### config.mk
export PLATFORM = asap7
export DESIGN_NAME = reg_readback_tx
export DESIGN_NICKNAME = d
export VERILOG_FILES = /design/src/rtl/reg_readback_tx.sv
export SDC_FILE = /design/constraint.sdc
export NUM_CORES = 1
export LEC_CHECK = 0
export BUFFER_PORTS_ARGS = -buffer_cell BUFx2_ASAP7_75t_R
export CORE_ASPECT_RATIO = 0.7
export CORE_UTILIZATION = 48
export CORNER = BC
export DETAILED_ROUTE_END_ITERATION = 6
export PLACE_DENSITY_LB_ADDON = 0.25
export SYNTH_ARGS = -nofsm -noshare
export SYNTH_HDL_FRONTEND = slang
export SYNTH_SLANG_ARGS = --single-unit
### constraint.sdc
# times in ps, capacitances in fF
create_clock -name clk -period 190 [get_ports clk]
set_input_delay 19 -clock clk [delete_from_list [all_inputs] [get_ports clk]]
set_output_delay 19 -clock clk [all_outputs]
set_load 0.5 [all_outputs]
### src/rtl/reg_readback_tx.sv
// reg_readback_tx: on request, snapshots one 4-register bank from the flattened
// register bus and sends it over a UART line (8N1, LSB first, idle high) as a
// header byte followed by the four register bytes, lowest address first.
//
// Ports:
//   clk       system clock, rising edge
//   rst_n     asynchronous active-low reset
//   reg_data  flattened register array, register k at [8k+7:8k]
//   req       readback request, sampled every clock while idle
//   req_bank  bank to read (registers 4*bank .. 4*bank+3)
//   tx        serial data out, idle 1
//   busy      high from acceptance until the last stop bit completes
//   done      one-cycle pulse on the final clock of the last stop bit
module reg_readback_tx #(
   parameter int unsigned CLKS_PER_BIT = 16,
   parameter logic [3:0]  HDR_TAG      = 4'h5
) (
   input  logic           clk,
   input  logic           rst_n,
   input  logic [127:0]   reg_data,
   input  logic           req,
   input  logic [1:0]     req_bank,
   output logic           tx,
   output logic           busy,
   output logic           done
);

   localparam int unsigned CNT_W     = (CLKS_PER_BIT > 2) ? $clog2(CLKS_PER_BIT) : 1;
   localparam int unsigned LAST_BYTE = 4;

   localparam logic [1:0] S_IDLE  = 2'd0;
   localparam logic [1:0] S_START = 2'd1;
   localparam logic [1:0] S_DATA  = 2'd2;
   localparam logic [1:0] S_STOP  = 2'd3;

   localparam logic [CNT_W-1:0] CNT_RELOAD = CNT_W'(CLKS_PER_BIT - 1);

   logic [1:0]       state,    state_nxt;
   logic [CNT_W-1:0] cnt,      cnt_nxt;
   logic [2:0]       bit_idx,  bit_idx_nxt;
   logic [2:0]       byte_idx, byte_idx_nxt;
   logic [1:0]       bank,     bank_nxt;
   logic [31:0]      snap,     snap_nxt;
   logic             tx_nxt, busy_nxt, done_nxt;

   logic [1:0]       reg_sel;
   logic [7:0]       cur_byte;
   logic             bit_end;

   // Byte currently on the wire: header for index 0, else snapshot register.
   always_comb begin
      reg_sel  = 2'(byte_idx - 3'd1);
      cur_byte = (byte_idx == 3'd0) ? {HDR_TAG, 2'b00, bank}
                                    : snap[{reg_sel, 3'b000} +: 8];
   end

   assign bit_end = (cnt == '0);

   // State register and all registered outputs.
   always_ff @(posedge clk or negedge rst_n) begin
      if (!rst_n) begin
         state    <= S_IDLE;
         cnt      <= '0;
         bit_idx  <= '0;
         byte_idx <= '0;
         bank     <= '0;
         snap     <= '0;
         tx       <= 1'b1;
         busy     <= 1'b0;
         done     <= 1'b0;
      end else begin
         state    <= state_nxt;
         cnt      <= cnt_nxt;
         bit_idx  <= bit_idx_nxt;
         byte_idx <= byte_idx_nxt;
         bank     <= bank_nxt;
         snap     <= snap_nxt;
         tx       <= tx_nxt;
         busy     <= busy_nxt;
         done     <= done_nxt;
      end
   end

   // Next-state and next-output logic.
   always_comb begin
      state_nxt    = state;
      cnt_nxt      = bit_end ? cnt : CNT_W'(cnt - 1'b1);
      bit_idx_nxt  = bit_idx;
      byte_idx_nxt = byte_idx;
      bank_nxt     = bank;
      snap_nxt     = snap;
      tx_nxt       = tx;
      busy_nxt     = busy;
      done_nxt     = 1'b0;

      case (state)
         S_IDLE: begin
            cnt_nxt = '0;
            if (req) begin
               state_nxt    = S_START;
               cnt_nxt      = CNT_RELOAD;
               bit_idx_nxt  = '0;
               byte_idx_nxt = '0;
               bank_nxt     = req_bank;
               snap_nxt     = reg_data[{req_bank, 5'd0} +: 32];
               tx_nxt       = 1'b0;
               busy_nxt     = 1'b1;
            end
         end
         S_START: begin
            if (bit_end) begin
               state_nxt   = S_DATA;
               cnt_nxt     = CNT_RELOAD;
               bit_idx_nxt = '0;
               tx_nxt      = cur_byte[0];
            end
         end
         S_DATA: begin
            if (bit_end) begin
               cnt_nxt = CNT_RELOAD;
               if (bit_idx == 3'd7) begin
                  state_nxt = S_STOP;
                  tx_nxt    = 1'b1;
               end else begin
                  bit_idx_nxt = 3'(bit_idx + 3'd1);
                  tx_nxt      = cur_byte[3'(bit_idx + 3'd1)];
               end
            end
         end
         S_STOP: begin
            // done is registered, so it is raised one cycle ahead of the last stop cycle.
            if (byte_idx == 3'(LAST_BYTE) && cnt == CNT_W'(1))
               done_nxt = 1'b1;
            if (bit_end) begin
               if (byte_idx < 3'(LAST_BYTE)) begin
                  state_nxt    = S_START;
                  cnt_nxt      = CNT_RELOAD;
                  byte_idx_nxt = 3'(byte_idx + 3'd1);
                  tx_nxt       = 1'b0;
               end else begin
                  state_nxt    = S_IDLE;
                  byte_idx_nxt = '0;
                  bit_idx_nxt  = '0;
                  busy_nxt     = 1'b0;
               end
            end
         end
         default: begin
            state_nxt = S_IDLE;
            tx_nxt    = 1'b1;
            busy_nxt  = 1'b0;
         end
      endcase
   end

endmodule

==> summary.md, run 1 <==
| Metric | Value |
|---|---|
| Mapped cell area | `55.30 um^2` |
| Maximum vdd ir drop | `8.917 mV` |
| Residual DRC | `0` |
| Routed vias | `4943` |
| Pin count of the biggest net entering global routing | `44` |
| Startpoint types | `flip-flop` |
| Cts bufs inserted | `5` |
| Final Skew | `4.261 ps` |
| Final GP Congestion | `0.5804` |
| Leakage | `40.79 nW` |
| Commonest non-fill, non-tap cell in the layout | `BUFx2` |
| Antenna fix cells | `0` |
| First-pass GRT wire length | `2094 um` |
| GRT Total Usage | `9.594%` |
| Final nets | `799` |
| Synth Warn # | `1` |
| Synth area leader | `DFFASRHQNx1` |
| Crit path DAT | `238 ps` |
| Placement row count | `32` |
| Switching Power | `0.7351 mW` |
| Dpl hpwl | `1067 um` |
| Routed wire length per instance | `1.796 um` |
| Fillers | `611` |
| Setup slack after layout | `-7.493 ps` |
| Hold_ws | `-0.8269 ps` |
| RSZ-0062 raised after global routing | `yes` |
| Period utilisation layout | `103.9%` |
| Final WL | `1313 um` |
| H-tree levels | `2` |
| Initial DRT Pass Iterations | `4` |
| Final setup fails | `1` |
| Antenna-violating nets left | `0` |
| Synth Register Bits | `49` |
| WS Path Type | `flip-flop to flip-flop` |
| Clk root buf | `BUFx4` |
| Syn Area/Cell | `0.1210 um^2` |
| Commonest cells after routing, fill and taps aside | `BUFx2, AO21x1, INVx1, AND2x2` |
| Drt initial violations | `116` |
| Reg clk slew, reported paths | `25 ps` |
| Die Ht | `10.98 um` |
| Clock latency on the worst-skew pair | `45 ps` |
| CP max FO | `5` |
| Relative slew slack | `76.91%` |
| Max-slew violation count | `0` |
| DRT M2 WL | `510 um` |
| Fin area | `72.54 um^2` |
| Yosys top cell area share | `33.59%` |
| Netlist cell types | `28` |
| Dpl ws | `-8.581 ps` |
| Worst-margin pin slew | `73.90 ps` |
| Vias in the first global route | `4632` |
| Fmax | `5.063 GHz` |
| # IOs | `136` |
| Total gr overflow | `0` |
| Min cycle time layout | `197.5 ps` |
| DR vias/cell | `6.762` |
| IO Port Bufs | `135` |
| Dpl cell area | `69.53 um^2` |
| Failing checks | `negative hold slack, negative setup slack` |
| Routed wire length on M4 | `179 um` |
| Clock sinks | `49` |
| DIE AREA | `162.8 um^2` |
| Maxcap violations | `0` |
| FF-to-FF setup slack | `-7 ps` |
| Worst setup EP type | `flip-flop` |
| CTS tree | `built` |
| Register area share after synthesis | `33.59%` |
| Die span in x | `14.83 um` |
| Hold WC Path Type | `input port to flip-flop` |
| Core area | `110.6 um^2` |
| Routed wl M3 | `552 um` |
| Critical Path RT | `231 ps` |
| Area Growth Syn to Fin | `31.16%` |
| Clock Power Share | `11.4%` |
| Flop pwr share | `35.5%` |
| CTS Buffer Depth | `2` |
| Mapped Cells | `457` |
| Pwr/cell area | `28080 nW/um^2` |
| Comb pwr share | `53.2%` |
| Total power | `2.037 mW` |
| Final core occ | `65.60%` |
| Dominant cells by area after synthesis | `DFFASRHQNx1, AO21x1, AND2x2` |
| Layout cell share with drive strength beyond 1 | `45.73%` |
| Internal power | `1.302 mW` |
| Outcome | `finished with violations` |
| Initial core utilization | `50.01%` |
| Sw Share | `36.09%` |
| Endpoints failing hold | `2` |
[power by group through the flow]
| stage | combinational, mW | clock (mW) | sequential, mW |
|---|---|---|---|
| 6_report | 1.08 | 0.232 | 0.723 |
| 5_1_grt | 1.12 | 0.242 | 0.730 |
| 4_1_cts | 1.07 | 0.231 | 0.725 |
| 3_5_place_dp | 1.04 | 0 | 0.738 |
| 3_3_place_gp | 1.02 | 0 | 0.738 |
| 2_1_floorplan | 0.802 | 0 | 0.721 |
[synth_stat cells]
cell	count
AND2x2	54
AND3x1	29
AND3x2	1
AND4x1	6
AO21x1	63
AO221x1	22
AO31x2	3
AO32x1	2
AOI211x1	1
AOI21x1	3
BUFx2	29
BUFx3	4
BUFx6f	1
DFFASRHQNx1	49
INVx1	59
INVx2	1
NAND2x1	34
NOR2x1	7
OA211x2	33
OA21x2	4
OA31x2	1
OAI21x1	14
OAI22x1	2
OR2x2	6
OR3x1	22
OR4x1	2
TIEHIx1	1
XNOR2x2	4
[flip-flops by register name, indices dropped and copies added, names as in the netlist]
name,cells
bank,2
bit_idx,3
busy,1
byte_idx,3
cnt,4
done,1
snap,32
state,2
tx,1
[routing by layer]
metal | vias up | track usage, % | share of wire (%)
M7 | - | 0 | 0
M6 | 0 | 0 | 0
M5 | 0 | 3.611 | 5.3
M4 | 73 | 4.185 | 14
M3 | 374 | 16.35 | 42
M2 | 2548 | 23.33 | 39
M1 | 1948 | - | -
[repair_timing]
item,4_1_cts,5_1_grt
pin swaps,6,0
gates cloned,0,0
hold buffers,7,9
endpoints found under the hold margin,25,9
setup buffers,5,2
resized for setup,2,0
endpoints found under the setup margin,1,2
[critical path: stages (launching register included)]
cell	delay, ps
DFFASRHQNx1	57
BUFx3	22
NAND2x2	10
BUFx6f	14
OAI22x1	8
OA31x2	18
OR4x1	26
AO221x1	23
AO31x2	16
[path summary, 6_finish.rpt]
kind                         startpoint        to  cells past startpoint
min                        reg_data[17]  snap[17]                      3
min reg2reg                     snap[3]   snap[3]                      1
min in group asynchronous         rst_n        tx                      4
max in group asynchronous         rst_n   bank[1]                      5
max reg2reg                 byte_idx[0]        tx                      8
max                         byte_idx[0]        tx                      8
[cell families (layout without fill, tap and decap cells)]
logic type	Yosys count	in the layout	share of synthesized area (%)
AO/OA/AOI/OAI	148	148	29.98
XOR/XNOR	4	4	1.160
buffers and inverters	94	256	9.491
flip-flops	49	49	33.59
other	1	49	0.07909
AND/OR/NAND/NOR	161	161	25.71
[metrics by stage]
stage / setup TNS (ps) / cells
2_1_floorplan: 0 / 505
3_3_place_gp: -5.648 / 700
3_5_place_dp: -8.581 / 700
4_1_cts: -5.642 / 720
5_1_grt: -11.34 / 731
6_report: -7.493 / 731
[area by class of cell]
| type | count | area (um^2) | area share (%) |
|---|---|---|---|
| repair buffers | 188 | 14.71 | 20.28 |
| flip-flops and latches | 49 | 18.57 | 25.61 |
| well taps | 64 | 1.866 | 2.573 |
| clock buffers | 6 | 0.6853 | 0.9447 |
| multi-input cells | 313 | 31.49 | 43.42 |
| clock inverters | 2 | 0.4082 | 0.5628 |
| tie cells | 49 | 2.143 | 2.955 |
| inverters | 60 | 2.654 | 3.658 |
(Power assumes the default switching activity.)
==> run 2, diff against run 1 <==
Settings changed: CORE_UTILIZATION 48 to 50.
Clock period 190 ps to 240 ps, I/O delays scaled along.
==> summary.md, run 2 (same netlist as run 1, synthesis figures left out) <==
| Metric | Value |
|---|---|
| Outcome | `complete, no violations` |
| RSZ-0062 raised after global routing | `no` |
| Fmax | `4.743 GHz` |
| Top flop regs | `snap x32, cnt x4` |
| Pwr/cell area | `21960 nW/um^2` |
| # IOs | `136` |
| CTS resizes | `0` |
| Leakage | `37.42 nW` |
| Worst-margin pin slew | `111.7 ps` |
| GRT Total Usage | `10.17%` |
| Final nets | `761` |
| Setup TNS | `0 ps` |
| CP max FO | `17` |
| Pin count of the biggest net entering global routing | `46` |
| Dpl hpwl | `1061 um` |
| Routed wl M3 | `561 um` |
| Top reg by flops | `snap` |
| Largest stage delay on the critical path | `62 ps` |
| Final Skew | `3.173 ps` |
| H-tree levels | `2` |
| Slowest CP cell | `DFFASRHQNx1` |
| Final WL | `1287 um` |
| Hold WC Path Type | `input port to flip-flop` |
| Initial core utilization | `51.09%` |
| Maxcap violations | `0` |
| Vias in the first global route | `4706` |
| R2R Path Start | `byte_idx[1]` |
| Critical R2R Capture | `tx` |
| HP Start | `reg_data[29]` |
| Hold path cells | `3` |
| DRT M2 WL | `478 um` |
| Worst setup EP type | `flip-flop` |
| Multi-input logic area | `31.43 um^2` |
| Crit-path cells | `BUFx6f, OR2x2, OAI22x1, OA31x2, OR4x1, AO221x1, AO31x2` |
| Crit path DAT | `243 ps` |
| Antenna fix cells | `0` |
| Min cycle time layout | `210.8 ps` |
| Critical Path RT | `272 ps` |
| Residual DRC | `0` |
| Area Growth Syn to Fin | `24.89%` |
| Commonest cells after routing, fill and taps aside | `BUFx2, AO21x1, INVx1, AND2x2` |
| Hold_ws | `4.208 ps` |
| Routed vias | `4800` |
| Total gr overflow | `0` |
| DIE AREA | `157.3 um^2` |
| Fillers | `619` |
| IO Port Bufs | `135` |
| Fin area | `69.07 um^2` |
| Setup slack after layout | `29.15 ps` |
| Initial DRT Pass Iterations | `4` |
| Worst R2R Path Depth | `7` |
| First-pass GRT wire length | `2097 um` |
| Reg clk slew, reported paths | `22 ps` |
| Layout cell share with drive strength beyond 1 | `42.13%` |
| Register area | `18.57 um^2` |
| Die Ht | `10.80 um` |
| Worst Hold Endpoint | `snap[29]` |
| DR vias/cell | `6.926` |
| Dpl cell area | `67.90 um^2` |
| Routed wire length per instance | `1.857 um` |
| Routed wire length on M4 | `167 um` |
| Die span in x | `14.57 um` |
| Dpl ws | `33.43 ps` |
| CTS tree | `built` |
| Relative slew slack | `65.10%` |
| Period utilisation layout | `87.85%` |
| Cts bufs inserted | `5` |
| Clk root buf | `BUFx4` |
| Clock latency on the worst-skew pair | `45 ps` |
| CTS Buffer Depth | `2` |
| Clock sinks | `49` |
| Drt initial violations | `172` |
| Endpoints failing hold | `0` |
| Commonest non-fill, non-tap cell in the layout | `BUFx2` |
| Startpoint types | `flip-flop` |
| FF-to-FF setup slack | `29 ps` |
| Antenna-violating nets left | `0` |
| Max-slew violation count | `0` |
| Maximum vdd ir drop | `6.663 mV` |
| Largest register FFs | `32` |
| WS Path Type | `flip-flop to flip-flop` |
| Final GP Congestion | `0.5691` |
| Placement row count | `32` |
| Final setup fails | `0` |
| Core area | `108.2 um^2` |
| Postcts setup bufs | `0` |
run 2: cell count changes in the layout (fill, tap and decap cells not counted), sizes merged:
| cell | before | now |
|---|---|---|
| BUF | 194 | 156 |
run 2: area by class of cell:
class / instances / share of cell area [%]
clock buffers: 6 / 0.9922
clock inverters: 2 / 0.5911
inverters: 60 / 3.821
multi-input cells: 313 / 45.51
flip-flops and latches: 49 / 26.89
well taps: 64 / 2.702
tie cells: 49 / 3.103
repair buffers: 150 / 16.38
run 2: layer usage:
metal | GRT usage, % | vias up | part of all wire (%)
M7 | 0 | - | 0
M6 | 0 | 0 | 0
M5 | 4.257 | 0 | 6.2
M4 | 3.937 | 81 | 13
M3 | 19.10 | 349 | 44
M2 | 22.77 | 2498 | 37
M1 | - | 1872 | -
run 2: critical path: cells and delay by family, from the launching register on:
kind	cells	cell delay, ps
flops	1	62
compound gates	4	71
buf+inv	1	25
simple gates	2	37
run 2: worst max-delay path by stage:
stage,startpoint,depth (start not counted),endpoint,slack [ps]
6_report,byte_idx[1],7,tx,29
5_1_grt,byte_idx[1],7,tx,24
4_1_cts,byte_idx[1],7,tx,30
3_5_place_dp,byte_idx[1],7,tx,33
3_3_place_gp,byte_idx[1],7,tx,37
2_1_floorplan,byte_idx[0],6,tx,52
run 2: power breakdown:
part | leakage, nW | internal (mW) | switching, mW
Sequential | 5.56 | 0.476 | 0.128
Combinational | 31.2 | 0.401 | 0.328
Clock | 0.692 | 0.0760 | 0.107
Total | 37.4 | 0.953 | 0.564
run 2: stage by stage:
stage	cells	utilization (%)	power, mW
2_1_floorplan	505	-	1.206
3_3_place_gp	684	62.73	1.322
3_5_place_dp	684	62.73	1.337
4_1_cts	693	63.81	1.514
5_1_grt	693	63.81	1.564
6_report	693	63.81	1.517
run 2: what timing repair did:
item / 4_1_cts / 5_1_grt
endpoints found under the hold margin: 12 / 0
hold buffers: 1 / 0
setup endpoints to repair: 0 / 0
==> run 3, diff against run 2 <==
Settings changed: ABC_AREA set to 1, SKIP_CTS_REPAIR_TIMING set to 1.
==> summary.md, run 3 <==
| Metric | Value |
|---|---|
| Fillers | `638` |
| Synth Warn # | `1` |
| Most common flop cell mapped by yosys | `DFFASRHQNx1` |
| Final WL | `1279 um` |
| Synth async-reset ratio | `100.0%` |
| Dpl cell area | `69.72 um^2` |
| Cts bufs inserted | `5` |
| Synth area leader | `DFFASRHQNx1` |
| CTS Buffer Depth | `2` |
| GRT Total Usage | `9.474%` |
| Syn Area/Cell | `0.1229 um^2` |
| DRT M2 WL | `512 um` |
| RSZ-0062 raised after global routing | `no` |
| DR vias/cell | `6.656` |
| CTS tree | `built` |
| Total gr overflow | `0` |
| Period utilisation layout | `86.13%` |
| Fmax | `4.838 GHz` |
| Pwr/cell area | `26670 nW/um^2` |
| Clock latency on the worst-skew pair | `45 ps` |
| Hold WC Path Type | `input port to asynchronous set/reset pin` |
| WS Path Type | `flip-flop to flip-flop` |
| Clock sinks | `49` |
| Antenna fix cells | `0` |
| Layout cell share with drive strength beyond 1 | `48.44%` |
| Routed wire length on M4 | `168 um` |
| Residual DRC | `0` |
| Die Ht | `11.03 um` |
| Mapped Cells | `474` |
| Final Skew | `3.399 ps` |
| R2R Path Start | `byte_idx[1]` |
| DIE AREA | `164.4 um^2` |
| Final nets | `772` |
| Critical R2R Capture | `tx` |
| Register area share after synthesis | `31.88%` |
| Vias in the first global route | `4553` |
| Most frequent cell after synthesis | `OA21x2` |
| Commonest cells in the netlist | `OA21x2, AO21x1, DFFASRHQNx1` |
| Startpoint types | `flip-flop` |
| Area Growth Syn to Fin | `21.10%` |
| # IOs | `136` |
| Final GP Congestion | `0.5546` |
| Final setup fails | `0` |
| Min cycle time layout | `206.7 ps` |
| H-tree levels | `2` |
| First-pass GRT wire length | `2098 um` |
| Routed wire length per instance | `1.812 um` |
| Outcome | `complete, no violations` |
| Routed wl M3 | `542 um` |
| Largest register FFs | `32` |
| Leakage | `36.85 nW` |
| Final core occ | `61.61%` |
| Die span in x | `14.90 um` |
| CP max FO | `8` |
| Reg clk slew, reported paths | `23 ps` |
| Top reg by flops | `snap` |
| Max-slew violation count | `0` |
| Maximum vdd ir drop | `7.308 mV` |
| Dominant cells by area after synthesis | `DFFASRHQNx1, OA21x2, AO21x1` |
| Mapped cell area | `58.26 um^2` |
| Antenna-violating nets left | `0` |
| Relative slew slack | `58.70%` |
| Initial core utilization | `50.88%` |
| Drt initial violations | `82` |
| Crit path DAT | `238 ps` |
| Worst-margin pin slew | `132.2 ps` |
| FF-to-FF setup slack | `33 ps` |
| Fin area | `70.55 um^2` |
| Synth Register Bits | `49` |
| Setup slack after layout | `33.28 ps` |
| Maxcap violations | `0` |
| Commonest cells after routing, fill and taps aside | `BUFx2, OA21x2, AO21x1, DFFASRHQNx1, TIEHIx1` |
| Yosys top cell area share | `31.88%` |
| Clk root buf | `BUFx4` |
| Routed vias | `4699` |
| Placement row count | `33` |
| Endpoints failing hold | `0` |
| Netlist cell types | `31` |
| Worst setup EP type | `flip-flop` |
| Core area | `114.5 um^2` |
| Dpl hpwl | `1046 um` |
| Dpl ws | `32.75 ps` |
| Initial DRT Pass Iterations | `3` |
| Setup TNS | `0 ps` |
| Commonest non-fill, non-tap cell in the layout | `BUFx2` |
| Pin count of the biggest net entering global routing | `65` |
| IO Port Bufs | `135` |
| Critical Path RT | `271 ps` |
| Worst R2R Path Depth | `9` |
| Top flop regs | `snap x32, cnt x4` |
## run 3: changes by cell type after synthesis, sizes merged, moves of 5 or more
cell   delta
OR3      -22
OA21    +101
AO21     +29
INV      -18
AO221    -22
AND2     -24
OA211    -33
NOR2     +36
AND3     -25
AND4      -5
AOI21    +12
OR2       -5
## run 3: worst max-delay path: stages (launching register included)
cell and delay, ps:
DFFASRHQNx1 72, NAND2x2 24, BUFx6f 23, AOI21x1 12, NOR2x1 9, AOI21x1 10, OAI21x1 10, NAND3x1 12
NAND2x1 9, AOI21x1 9
## run 3: where the power goes
| part | internal [mW] | switching [mW] |
|---|---|---|
| logic | 0.512 | 0.560 |
| clock network | 0.0610 | 0.105 |
| registers | 0.490 | 0.153 |
## run 3: worst max path at each step
stage | startpoint | to | slack, ps | cells after the start
after global placement | req_bank[0] | snap[29] | 38 | 5
after global routing | byte_idx[1] | tx | 26 | 9
after floorplan | byte_idx[1] | tx | 66 | 10
after detailed placement | req_bank[0] | snap[29] | 33 | 5
after CTS | byte_idx[1] | tx | 35 | 9
final | byte_idx[1] | tx | 33 | 9
## run 3: per-layer routing
layer	part of all wire, %	global-route usage [%]	vias up
M7	0	0	-
M6	0	0	0
M5	4.4	2.496	0
M4	13	4.682	71
M3	42	16.48	334
M2	40	23.03	2421
M1	-	-	1873
## run 3: final cells by class
| class | instances | area [um^2] | share of cell area [%] |
|---|---|---|---|
| timing repair buffer | 145 | 10.88 | 15.42 |
| clock inverter | 2 | 0.1750 | 0.2480 |
| sequential | 49 | 18.57 | 26.33 |
| tie | 49 | 2.143 | 3.038 |
| clock buffer | 6 | 0.5832 | 0.8266 |
| multi-input combinational | 347 | 34.31 | 48.63 |
| inverter | 42 | 1.968 | 2.790 |
| tap | 66 | 1.925 | 2.728 |
## run 3: cell families after synthesis
group	count (synthesis)	synth area share, %
other cells	1	0.07508
xor+xnor	2	0.5506
flops	49	31.88
compound gates	230	39.16
simple gates	115	19.14
buf+inv	77	9.184
## run 3: stage by stage
step	total power, mW	hold slack [ps]	cells
after floorplan	1.622	-1.792	522
after global placement	1.709	46.99	697
after detailed placement	1.719	47.23	697
after CTS	1.881	-0.8741	705
after global routing	1.946	4.652	706
final	1.882	4.435	706
